### src/rtl/im_loader.sv
// Boot-time program loader: takes a framed byte stream, writes big-endian words into
// instruction memory and holds the CPU in reset until a load with a good checksum completes.
module im_loader #(
   parameter int ADDR_W = 9
) (
   input  logic              clk,
   input  logic              rst_n,
   input  logic              start,
   input  logic [7:0]        in_data,
   input  logic              in_valid,
   output logic              in_ready,
   output logic              im_we,
   output logic [ADDR_W-1:0] im_addr,
   output logic [31:0]       im_wdata,
   output logic              cpu_rst_n,
   output logic              done,
   output logic              err
);

   // state  | meaning
   // IDLE   | after reset, waiting for start
   // HDR_HI | expecting count high byte
   // HDR_LO | expecting count low byte, range-checks N
   // DATA   | collecting the four bytes of the next word
   // WRITE  | one-cycle instruction memory write
   // CHK    | expecting checksum byte
   // DONE   | good load, CPU released
   // ERR    | rejected load, CPU held
   typedef enum logic [2:0] {
      S_IDLE, S_HDR_HI, S_HDR_LO, S_DATA, S_WRITE, S_CHK, S_DONE, S_ERR
   } state_t;

   localparam logic [16:0] MAX_N = 17'(2 ** ADDR_W);

   state_t            state_q, state_d;
   logic [15:0]       cnt_q, cnt_d;
   logic [ADDR_W:0]   idx_q, idx_d;
   logic [1:0]        bcnt_q, bcnt_d;
   logic [23:0]       shift_q, shift_d;
   logic [7:0]        xor_q, xor_d;
   logic [ADDR_W-1:0] addr_q, addr_d;
   logic [31:0]       wdata_q, wdata_d;
   logic              accept;
   logic [15:0]       n_rx;

   assign in_ready  = (state_q == S_HDR_HI) || (state_q == S_HDR_LO) ||
                      (state_q == S_DATA)   || (state_q == S_CHK);
   assign accept    = in_valid && in_ready;
   assign n_rx      = {cnt_q[15:8], in_data};
   assign im_we     = (state_q == S_WRITE);
   assign im_addr   = addr_q;
   assign im_wdata  = wdata_q;
   assign cpu_rst_n = (state_q == S_DONE);
   assign done      = (state_q == S_DONE);
   assign err       = (state_q == S_ERR);

   always_comb begin
      state_d = state_q;
      cnt_d   = cnt_q;
      idx_d   = idx_q;
      bcnt_d  = bcnt_q;
      shift_d = shift_q;
      xor_d   = xor_q;
      addr_d  = addr_q;
      wdata_d = wdata_q;
      case (state_q)
         S_IDLE, S_DONE, S_ERR: begin
            if (start) begin
               state_d = S_HDR_HI;
               idx_d   = '0;
               xor_d   = '0;
               bcnt_d  = '0;
            end
         end
         S_HDR_HI: begin
            if (accept) begin
               cnt_d   = {in_data, 8'h00};
               state_d = S_HDR_LO;
            end
         end
         S_HDR_LO: begin
            if (accept) begin
               cnt_d = n_rx;
               if ({1'b0, n_rx} > MAX_N)  state_d = S_ERR;
               else if (n_rx == 16'd0)    state_d = S_CHK;
               else                       state_d = S_DATA;
            end
         end
         S_DATA: begin
            if (accept) begin
               xor_d  = xor_q ^ in_data;
               bcnt_d = bcnt_q + 2'd1;
               if (bcnt_q == 2'd3) begin
                  // Latch address and word here so they are stable throughout WRITE.
                  wdata_d = {shift_q, in_data};
                  addr_d  = idx_q[ADDR_W-1:0];
                  state_d = S_WRITE;
               end else begin
                  shift_d = {shift_q[15:0], in_data};
               end
            end
         end
         S_WRITE: begin
            idx_d = idx_q + 1'b1;
            if (16'(idx_d) == cnt_q) state_d = S_CHK;
            else                     state_d = S_DATA;
         end
         S_CHK: begin
            if (accept) state_d = (in_data == xor_q) ? S_DONE : S_ERR;
         end
         default: state_d = S_IDLE;
      endcase
   end

   always_ff @(posedge clk or negedge rst_n) begin
      if (!rst_n) begin
         state_q <= S_IDLE;
         cnt_q   <= '0;
         idx_q   <= '0;
         bcnt_q  <= '0;
         shift_q <= '0;
         xor_q   <= '0;
         addr_q  <= '0;
         wdata_q <= '0;
      end else begin
         state_q <= state_d;
         cnt_q   <= cnt_d;
         idx_q   <= idx_d;
         bcnt_q  <= bcnt_d;
         shift_q <= shift_d;
         xor_q   <= xor_d;
         addr_q  <= addr_d;
         wdata_q <= wdata_d;
      end
   end

endmodule

### config.mk
export PLATFORM = ihp-sg13g2
export DESIGN_NAME = im_loader
export DESIGN_NICKNAME = d
export VERILOG_FILES = /design/src/rtl/im_loader.sv
export SDC_FILE = /design/constraint.sdc
export NUM_CORES = 1
export LEC_CHECK = 0
export ABC_AREA = 1
export BUFFER_PORTS_ARGS = -buffer_cell sg13g2_buf_2
export CORE_ASPECT_RATIO = 0.75
export CORE_MARGIN = 22
export CORE_UTILIZATION = 35
export DETAILED_ROUTE_END_ITERATION = 6
export PLACE_DENSITY = 0.59
export SYNTH_ARGS = -nofsm -noshare
export SYNTH_HDL_FRONTEND = slang
export SYNTH_SLANG_ARGS = --single-unit
### constraint.sdc
create_clock -name clk -period 1.6 [get_ports clk]
set_input_delay 0.24 -clock clk [delete_from_list [all_inputs] [get_ports clk]]
set_output_delay 0.24 -clock clk [all_outputs]
set_load 0.01 [all_outputs]
* After elaboration in Yosys (flattened, before gate mapping)
Index checks and enable logic that the tools add are counted.
Cells by class: magnitude comparators 1, muxes and demuxes 22, eq/ne operators 16, $add $sub $neg 2, bitwise gates (word level) 3, reduce and logical (&&, ||, !) cells 17
Operators with widths (number):
- $pmux W16 S2 | 1
- $mux W3 | 9
- $mux W8 | 3
- $pmux W10 S2 | 1
- $pmux W3 S6 | 1
- $eq A10 B16 Y1 | 1
- $gt A16 B10 Y1 const B | 1
- $logic_not A16 Y1 | 1
- $mux W16 | 1
- $pmux W8 S2 | 1
- $reduce_and A3 Y1 | 5
- $eq A3 B3 Y1 const B | 4
- $add A10 B1 Y10 const B | 1
- $mux W10 | 1
- $ne A2 B2 Y1 const B | 5
- $eq A8 B8 Y1 | 1
- $xor A8 B8 Y8 | 1
- $eq A3 B2 Y1 const B | 2
- $reduce_and A6 Y1 | 1
- $reduce_bool A2 Y1 | 3
- $mux W2 | 2
- $pmux W2 S2 | 1
- $eq A3 B1 Y1 const B | 1
- $logic_not A3 Y1 | 1
- 9 further kinds | 12
Word-level totals: logic and storage cells 70, register bits after elaboration 104, output and inout bits 46, input bits 12

* Depth between registers and ports, before layout
Gate-level depths: netlist (run 1).
depth in word-level cells 7, depth in mapped cells 16, mapped depth without buffers 16

* Least setup slack after synthesis (run 1)
OpenSTA, ideal clock, no wires.
path type register -> register, from reg idx_q[0], to reg state_q[1], period minus slack after synthesis 1.270 ns, setup slack 0.330 ns, data required time 1.479 ns, data arrival time 1.149 ns, stages on the path, launching flop included 11, buffers on the path 0, library setup time 0.121 ns, cells stage by stage dfrbpq_1 nand2_2 nor3_2 nand3_1 nor2_2 nand3_1 xor2_1 xnor2_1 nand2_1 nand2_1 a21oi_2
Between the ends: cells in the longest elaborated chain, start to end 4
RTL lines:
- from (decl) | line 37 | logic [ADDR_W:0] idx_q, idx_d;
- from (signal assigned) | line 128 | idx_q <= idx_d;
- $add A10 B1 Y10 | line 104 | idx_d = idx_q + 1'b1;
- $eq A10 B16 Y1 | line 105 | if (16'(idx_d) == cnt_q) state_d = S_CHK;
- $mux W3 | line 105
- $pmux W3 S6 | line 66 | case (state_q)
- to (signal assigned) | line 126 | state_q <= state_d;
- to (decl) | line 35 | state_t state_q, state_d;
No other way between the ends. A chain may end at the register's enable or synchronous reset.

* Final worst setup path (run 1)
from reg idx_q[1], to reg state_q[2]
Same word-level chain as after synthesis.

==> metrics.txt, run 1 <==
placed cells=590; Final Hold Fails=0; DP Wirelength=12,280 um; CTS Buf Count=17; Most Frequent Cell on Critical Path=nand3_1; vias per cell=5.870; Avg Synthesized Cell Area=16.70 um^2; Critical Path AT=1.62 ns; Non-Filler Instances=617; full die area=39,710 um^2; Reg2Reg Depth=10; worst flop-to-flop path endpoint=state_q[2]; dominant cell type by area after synthesis=dfrbpq_1; Final WS setup=0.1474 ns; routed wire length=15,730 um; Synth Flop Type=dfrbpq_1; distinct cell type count after synthesis=26; Ports=58; port bufs=57; skew final=0.004112 ns; Total Nets Final=623; WS Path Type=reg2reg; Die Y-Extent=178.2 um; initial core utilization=35.55%; reg2reg start=idx_q[1]; CTS H-tree depth=4; r2r setup slk=0.15 ns; endpoints failing setup=0; via count=3,622; synthesis-stage register bit count=104; root buffer cell=buf_8; Leak=909.9 nW; Die Wd=222.9 um; GRT overflow=0; Pre-antenna DRT Iters=4; CP delay by family, top=simple AND/OR/NAND/NOR gates; initial antenna violation count=0; Tcrit/Tclk final=90.79%; diode count=0; yosys warns=1; worst path buffer plus inverter count=1; number of global-route vias before repair=3,799; cts-stage hold buffer count=0; Max Root-Sink Buffers=2; Critical Path RT=1.77 ns; Clk pin slew, worst setup/hold paths=0.03 ns; Cell Rows=35; GRT Overall Usage=5.450%; crit-path max FO=5; CP max-delay cell=dfrbpq_2; Overall Power=9.330 mW; Peak VDD IR=0.01893 V; status=complete, but fails checks; Synthesized Nets=515; later-pin clock latency in the skew report=0.30 ns; n_taps=0; routability cong.=0.4988; CTS tree=done; Crit. End Element=flip-flop; Commonest cells post-synth=125 x nand2_1, 104 x dfrbpq_1, 93 x o21ai_1; power per cell area=935.5 nW/um^2; Hold Path Depth=3; Synth area leaders=dfrbpq_1 61%, nand2_1 11%, o21ai_1 10%; min-delay worst type=in2reg; ratio of cells with drive above 1 in the final layout=16.37%; top cell type's share of synthesized area=60.66%; failing checks=fanout limit; Min Hold Slack=0.1491 ns; count leader, synth=nand2_1; CTS sink count=104; Post-Syn Area=8399 um^2; Antenna Violating Nets Remaining=0; Iter 0 DRT Violations=212; pins over their fanout limit=1; Reg area=5097 um^2; total negative setup slack=0 ns; max incr delay on CP=0.21 ns; Finished Core Util=42.22%; DR WL/cell=25.50 um; Multi-input gate area=2791 um^2; area post-placement=9141 um^2; worst hold start=in_data[6]; max capacitance violation total=0; crit path cell chain=nand2_2, nor3_2, nand3_1, nor2_2, nand3_1, buf_4, xor2_1, xnor2_1, nand3_1, a21oi_1; Critical Path Source Type=flip-flop; Slew headroom=88.53%; register area share after synthesis=60.66%; drt drc=0; Slew Limit Fails=0; largest net degree at the start of global routing=17; pre-CTS setup slack=0.1090 ns; Hold Path Sink=cnt_q[6]; Filler cells=1,434; Fmax=688.4 MHz; Area growth, synth to finish=18.75%; first-pass GRT wire length=24,470 um; Mapped Cells=503; Final Critical Period=1.453 ns; Post-Layout Inst Area=9974 um^2; Worst Tran Pin Value=0.2875 ns; core footprint=23,620 um^2
cell families after synthesis:
kind of cell              after synthesis  synth area share [%]
and+or+nand+nor                       187                 17.65
AOI/OAI and AO/OA                     105                 11.43
DFF                                   104                 60.66
muxes                                   8                 1.728
xor gates and xnor gates               13                 2.247
buffers and inverters                  86                 6.286
placed cells by master (no fill, tap or decap), types with 2 or more instances in the layout:
cell,n
a21oi_1,10
buf_1,40
buf_16,16
buf_2,66
buf_8,2
dfrbpq_1,103
inv_1,74
mux2_1,8
nand2_1,122
nand2_2,4
nand3_1,22
nand4_1,3
nor2_1,17
nor2_2,5
nor2b_1,3
nor3_1,3
nor3_2,2
nor4_1,2
o21ai_1,93
xnor2_1,6
xor2_1,7
report_power, final:
| group | total (mW) | switching [mW] | internal, mW |
|---|---|---|---|
| Combinational | 1.92 | 1.16 | 0.754 |
| Sequential | 5.15 | 0.327 | 4.82 |
| Clock | 2.26 | 0.752 | 1.51 |
| Total | 9.33 | 2.24 | 7.09 |
sequential cells by signal (all words and copies together), names as in the netlist:
| signal | flops |
|---|---|
| idx_q | 10 |
| im_addr | 9 |
| shift_q | 24 |
| cnt_q | 16 |
| xor_q | 8 |
| state_q | 3 |
| im_wdata | 32 |
| bcnt_q | 2 |
worst reg2reg max path, delay by kind of cell, from the launching register on:
| kind | cells | stage delay [ns] |
|---|---|---|
| AOI/OAI and AO/OA | 1 | 0.08 |
| buffers and inverters | 1 | 0.10 |
| DFF | 1 | 0.21 |
| and+or+nand+nor | 6 | 0.68 |
| xor gates and xnor gates | 2 | 0.26 |
layer usage:
| layer | vias up | track usage, % | wire length, um |
|---|---|---|---|
| Metal1 | 1916 | - | - |
| Metal3 | 50 | 10.09 | 7939 |
| Metal5 | - | 0 | 0 |
| Metal2 | 1656 | 11.86 | 7569 |
| Metal4 | 0 | 0 | 224 |
worst max path at each step:
stage               start         end  slack (ns)  cells past startpoint
5_1_grt          idx_q[1]  state_q[2]      -0.005                     11
3_3_place_gp   state_q[0]    xor_q[7]        0.17                     12
4_1_cts        state_q[0]    xor_q[2]        0.09                     12
3_5_place_dp   state_q[0]    xor_q[4]        0.11                     12
2_1_floorplan    idx_q[0]  state_q[1]        0.33                     10
6_report         idx_q[1]  state_q[2]        0.15                     10
repair_timing:
action / in CTS / in global routing
resized for setup: 0 / 6
setup endpoints to repair: 0 / 34
setup buffers: 0 / 2
area by class of cell:
| type | instances | area share (%) |
|---|---|---|
| clock buffers | 17 | 7.513 |
| repair buffers | 108 | 9.296 |
| clock inverters | 8 | 0.4366 |
| inverters | 67 | 3.675 |
| flip-flops and latches | 104 | 51.10 |
| multi-input cells | 313 | 27.98 |
Note: power is estimated with default switching activity, not from simulation.
==> inputs of run 2 (changes only) <==
REMOVE_ABC_BUFFERS = 1   (was unset)
==> run 2 against run 1 <==
Compared with the run above:
- the flow still finishes with violations (fanout limit)
- combinational power shrank 2%
- final area grew 0.56%
- non-clock buffer count grew 9
- register-to-register slack lost 0.02 ns
- critical path type unchanged
- critical endpoint is now state_q[1]
- largest cell class unchanged
==> metrics.txt, run 2 (synthesis gave the netlist of run 1 again) <==
ratio of cells with drive above 1 in the final layout=15.34%; crit path cell chain=nand2_2, nor3_2, nand3_1, nor2_2, nand3_1, buf_1, nand3_1, nand2_1, nor2b_2, nand2_1, nand2_1, a21oi_2; CTS tree=done; CTS Buf Count=17; worst flop-to-flop path endpoint=state_q[1]; Tcrit/Tclk final=92.01%; GRT Overall Usage=5.376%; Area growth, synth to finish=19.42%; Pre-antenna DRT Iters=4; Metal4 wire length=227 um; Crit. End Element=flip-flop; via count=3,548; CP max-delay cell=dfrbpq_2; most common cell after layout, fill and taps aside=nand2_1; cts-stage hold buffer count=0; Cell Rows=35; Die Y-Extent=178.2 um; Non-Filler Instances=626; DR WL/cell=24.46 um; Clk pin slew, worst setup/hold paths=0.03 ns; Die Wd=222.9 um; Critical Path Source Type=flip-flop; Critical Path RT=1.78 ns; Slew Limit Fails=0; Max Root-Sink Buffers=2; initial antenna violation count=0; most frequent cells in the layout=124 x nand2_1, 103 x dfrbpq_1, 93 x o21ai_1; first-pass GRT wire length=24,030 um; Antenna Violating Nets Remaining=0; Slew headroom=89.34%; later-pin clock latency in the skew report=0.30 ns; WS Path Type=reg2reg; routability cong.=0.4953; Final Hold Fails=0; full die area=39,710 um^2; worst path buffer plus inverter count=1; number of global-route vias before repair=3,764; Largest register FFs=32; reg2reg start=idx_q[1]; max capacitance violation total=0; Final WS setup=0.1279 ns; power per cell area=927.2 nW/um^2; initial core utilization=35.55%; diode count=0; n_taps=0; Reg2Reg Depth=12; Min Hold Slack=0.1372 ns; r2r setup slk=0.13 ns; endpoints failing setup=0; Ports=58; Leak=901.6 nW; Metal2 wire length=7447 um; Iter 0 DRT Violations=141; root buffer cell=buf_8; CP delay by family, top=simple AND/OR/NAND/NOR gates; Critical Path AT=1.65 ns; DP Wirelength=12,020 um; failing checks=fanout limit; Worst Tran Pin Value=0.2674 ns; Fmax=679.3 MHz; skew final=0.002289 ns; Hold Path Depth=3; crit-path max FO=5; drt drc=0; GRT overflow=0; pre-CTS setup slack=0.1360 ns; pins over their fanout limit=1; port bufs=57; status=complete, but fails checks; worst hold start=in_data[5]; CTS sink count=104; Total Nets Final=632; largest net degree at the start of global routing=17; Hold Path Sink=cnt_q[5]; Peak VDD IR=0.01548 V; Final Critical Period=1.472 ns; vias per cell=5.668; placed cells=597; min-delay worst type=in2reg; CTS H-tree depth=4; max incr delay on CP=0.21 ns; WL Metal3=7635 um; routed wire length=15,310 um; core footprint=23,620 um^2
-- run 2: changes by cell type in the layout (fill, tap and decap cells not counted), sizes merged --
cell / delta
buf: +9
-- run 2: worst max-delay path by stage --
stage	end	start	slack, ns	cells past startpoint
after global routing	state_q[1]	idx_q[2]	-0.006	10
after global placement	xor_q[7]	state_q[0]	0.18	12
after floorplan	im_wdata[24]	state_q[2]	-0.49	7
after detailed placement	state_q[2]	idx_q[1]	0.14	11
after CTS	state_q[2]	idx_q[1]	0.12	11
final	state_q[1]	idx_q[1]	0.13	12
-- run 2: repair_timing --
action,in CTS,in global routing
gates resized for setup,0,4
setup endpoints to repair,0,4
setup buffers,0,4
-- run 2: through the flow --
step	setup TNS, ns	instance area [um^2]	power [mW]	utilization, %
floorplan	-19.86	8237	6.278	-
global placement	0	9199	7.038	38.94
detailed placement	0	9199	7.089	38.94
CTS	0	9992	9.384	42.30
global route	-0.005713	10030	9.787	42.46
finish	0	10030	9.300	42.46
-- run 2: power breakdown --
group | total (mW) | internal (mW) | switching, mW
clock network | 2.27 | 1.51 | 0.757
logic | 1.88 | 0.756 | 1.12
registers | 5.15 | 4.82 | 0.330
total | 9.30 | 7.09 | 2.21
-- run 2: final cells by class --
cell class,instances,area [um^2]
Clock buffer,17,749.3
Fill cell,1460,13590
Multi-Input combinational cell,313,2780
Sequential cell,104,5097
Timing Repair Buffer,117,992.5
Clock inverter,8,43.55
Inverter,67,368.3
-- run 2: worst reg2reg max path, delay by kind of cell, from the launching register on --
family / cells / stage delay, ns
AOI/OAI and AO/OA: 1 / 0.06
buffers and inverters: 1 / 0.12
and+or+nand+nor: 10 / 0.96
DFF: 1 / 0.21
-- run 2: per-layer routing --
metal | vias to the layer above | part of all wire [%] | track usage (%)
Metal1 | 1945 | - | -
Metal2 | 1564 | 49 | 11.77
Metal4 | 0 | 1.5 | 0.1018
Metal5 | - | 0 | 0
Metal3 | 39 | 50 | 9.813
==> inputs of run 3 (changes only) <==
clock period = 1.5 ns   (was 1.6 ns; I/O delays follow)
==> run 3 against run 2 <==
Compared with the run above:
- the flow still finishes with violations (fanout limit)
- largest power group unchanged
- power rose by 7.4%
- critical endpoint unchanged
- sequential power rose by 6.6%
- combinational power rose by 11%
- non-clock buffer count rose by 12
- critical path depth fell by 2
- setup slack got worse by 0.051 ns
- cell count rose by 1.9%
- critical path type unchanged
- routed wire length rose by 0.60%
- maximum frequency rose by 3.4%
- utilization rose by 0.51 points
- die area did not move
==> metrics.txt, run 3 (synthesis gave the netlist of run 1 again) <==
routability cong.=0.4941; pre-CTS setup slack=0.08122 ns; CTS H-tree depth=4; Hold Path Depth=3; r2r setup slk=0.08 ns; CTS tree=done; later-pin clock latency in the skew report=0.30 ns; most common cell after layout, fill and taps aside=nand2_1; drt drc=0; Tcrit/Tclk final=94.89%; Fmax=702.5 MHz; Final Hold Fails=0; Crit path depth=10; Final WS setup=0.07659 ns; Slew Limit Fails=0; Overall Power=9.990 mW; largest net degree at the start of global routing=17; global routing usage on Metal3=9.831%; pins over their fanout limit=1; Crit. End Element=flip-flop; number of global-route vias before repair=3,816; Leak=900.9 nW; GRT Overall Usage=5.302%; Total Nets Final=644; CP max-delay cell=dfrbpq_1; CTS sink count=104; Post-Layout Inst Area=10,150 um^2; Critical Path AT=1.61 ns; grt peak-use layer=Metal2; worst hold start=in_data[0]; n_taps=0; Metal4 Track Usage GR=0.01131%; Ports=58; port bufs=57; skew final=0.004776 ns; worst path buffer plus inverter count=0; CTS Buf Count=17; Critical Path Source Type=flip-flop; Peak VDD IR=0.01229 V; initial antenna violation count=0; full die area=39,710 um^2; DR WL/cell=24.14 um; status=complete, but fails checks; initial core utilization=35.55%; crit-path max FO=4; WS Path Type=reg2reg; failing checks=fanout limit; RSZ-0062 raised after global routing=true; Largest register FFs=32; endpoints failing setup=0; Hold Path Sink=cnt_q[0]; max capacitance violation total=0; Cell Rows=35; Max Root-Sink Buffers=2; DP Wirelength=11,790 um; min-delay worst type=in2reg; first-pass GRT wire length=23,880 um; Clk pin slew, worst setup/hold paths=0.03 ns; area post-placement=9253 um^2; cts-stage hold buffer count=0; routed wire length=15,400 um; vias per cell=5.704; Slew headroom=90.67%; Antenna Violating Nets Remaining=0; reg2reg start=idx_q[0]; core footprint=23,620 um^2; Worst Tran Pin Value=0.2339 ns; ratio of cells with drive above 1 in the final layout=16.77%; Final Critical Period=1.423 ns; Pre-antenna DRT Iters=4; Die Y-Extent=178.2 um; Critical Path RT=1.68 ns; Die Wd=222.9 um; via count=3,639; Reg2Reg Depth=10; Area growth, synth to finish=20.85%; diode count=0; max incr delay on CP=0.19 ns; worst flop-to-flop path endpoint=state_q[1]; Iter 0 DRT Violations=120; GRT overflow=0; crit path cell chain=nand2_2, nor3_2, nand3_1, nor2_2, nand3_1, xor2_1, xnor2_1, nand2_1, nand2_2, a21oi_2; most frequent cells in the layout=122 x nand2_1, 102 x dfrbpq_1, 93 x o21ai_1; root buffer cell=buf_8; Metal2 Use GR=11.50%; CP delay by family, top=simple AND/OR/NAND/NOR gates; power per cell area=984.3 nW/um^2
## run 3: power by group
group	internal, mW	switching [mW]	total, mW
Sequential	5.15	0.345	5.49
Combinational	0.845	1.23	2.08
Clock	1.61	0.810	2.42
Total	7.60	2.39	9.99
## run 3: layer usage
metal / share of wire, % / wire length, um / vias up
Metal5: 0 / 0 / -
Metal4: 0.59 / 91 / 0
Metal3: 49 / 7614 / 27
Metal2: 50 / 7696 / 1653
Metal1: - / - / 1959
## run 3: what timing repair did
action / CTS / global route
setup endpoints to repair: 0 / 25
setup buffers: 0 / 11
gates resized for setup: 0 / 9
## run 3: cell type report
cell class / count / area, um^2
Fill cell: 1417 / 13470
Sequential cell: 104 / 5098
Multi-Input combinational cell: 313 / 2791
Timing Repair Buffer: 129 / 1100
Clock buffer: 17 / 749.3
Inverter: 67 / 368.3
Clock inverter: 8 / 43.55
## run 3: tightest hold or removal path: stages
cell and delay, ns:
buf_2 0.08, nand3_1 0.05, o21ai_1 0.04
## run 3: how the worst max path moves through the flow
stage	endpoint	startpoint	slack, ns
2_1_floorplan	im_wdata[24]	state_q[2]	-0.59
3_3_place_gp	state_q[1]	idx_q[1]	0.12
3_5_place_dp	state_q[1]	idx_q[1]	0.08
4_1_cts	state_q[1]	idx_q[1]	0.08
5_1_grt	state_q[1]	idx_q[0]	-0.09
6_report	state_q[1]	idx_q[0]	0.08
## run 3: through the flow
step / setup TNS (ns) / hold WS (ns) / util [%] / std cells
after floorplan: -26.43 / 0.2614 / - / 484
after global placement: 0 / 0.2707 / 39.17 / 602
after detailed placement: 0 / 0.2788 / 39.17 / 602
after CTS: 0 / 0.1253 / 42.53 / 627
after global routing: -0.1818 / 0.1202 / 42.96 / 638
final: 0 / 0.1358 / 42.96 / 638
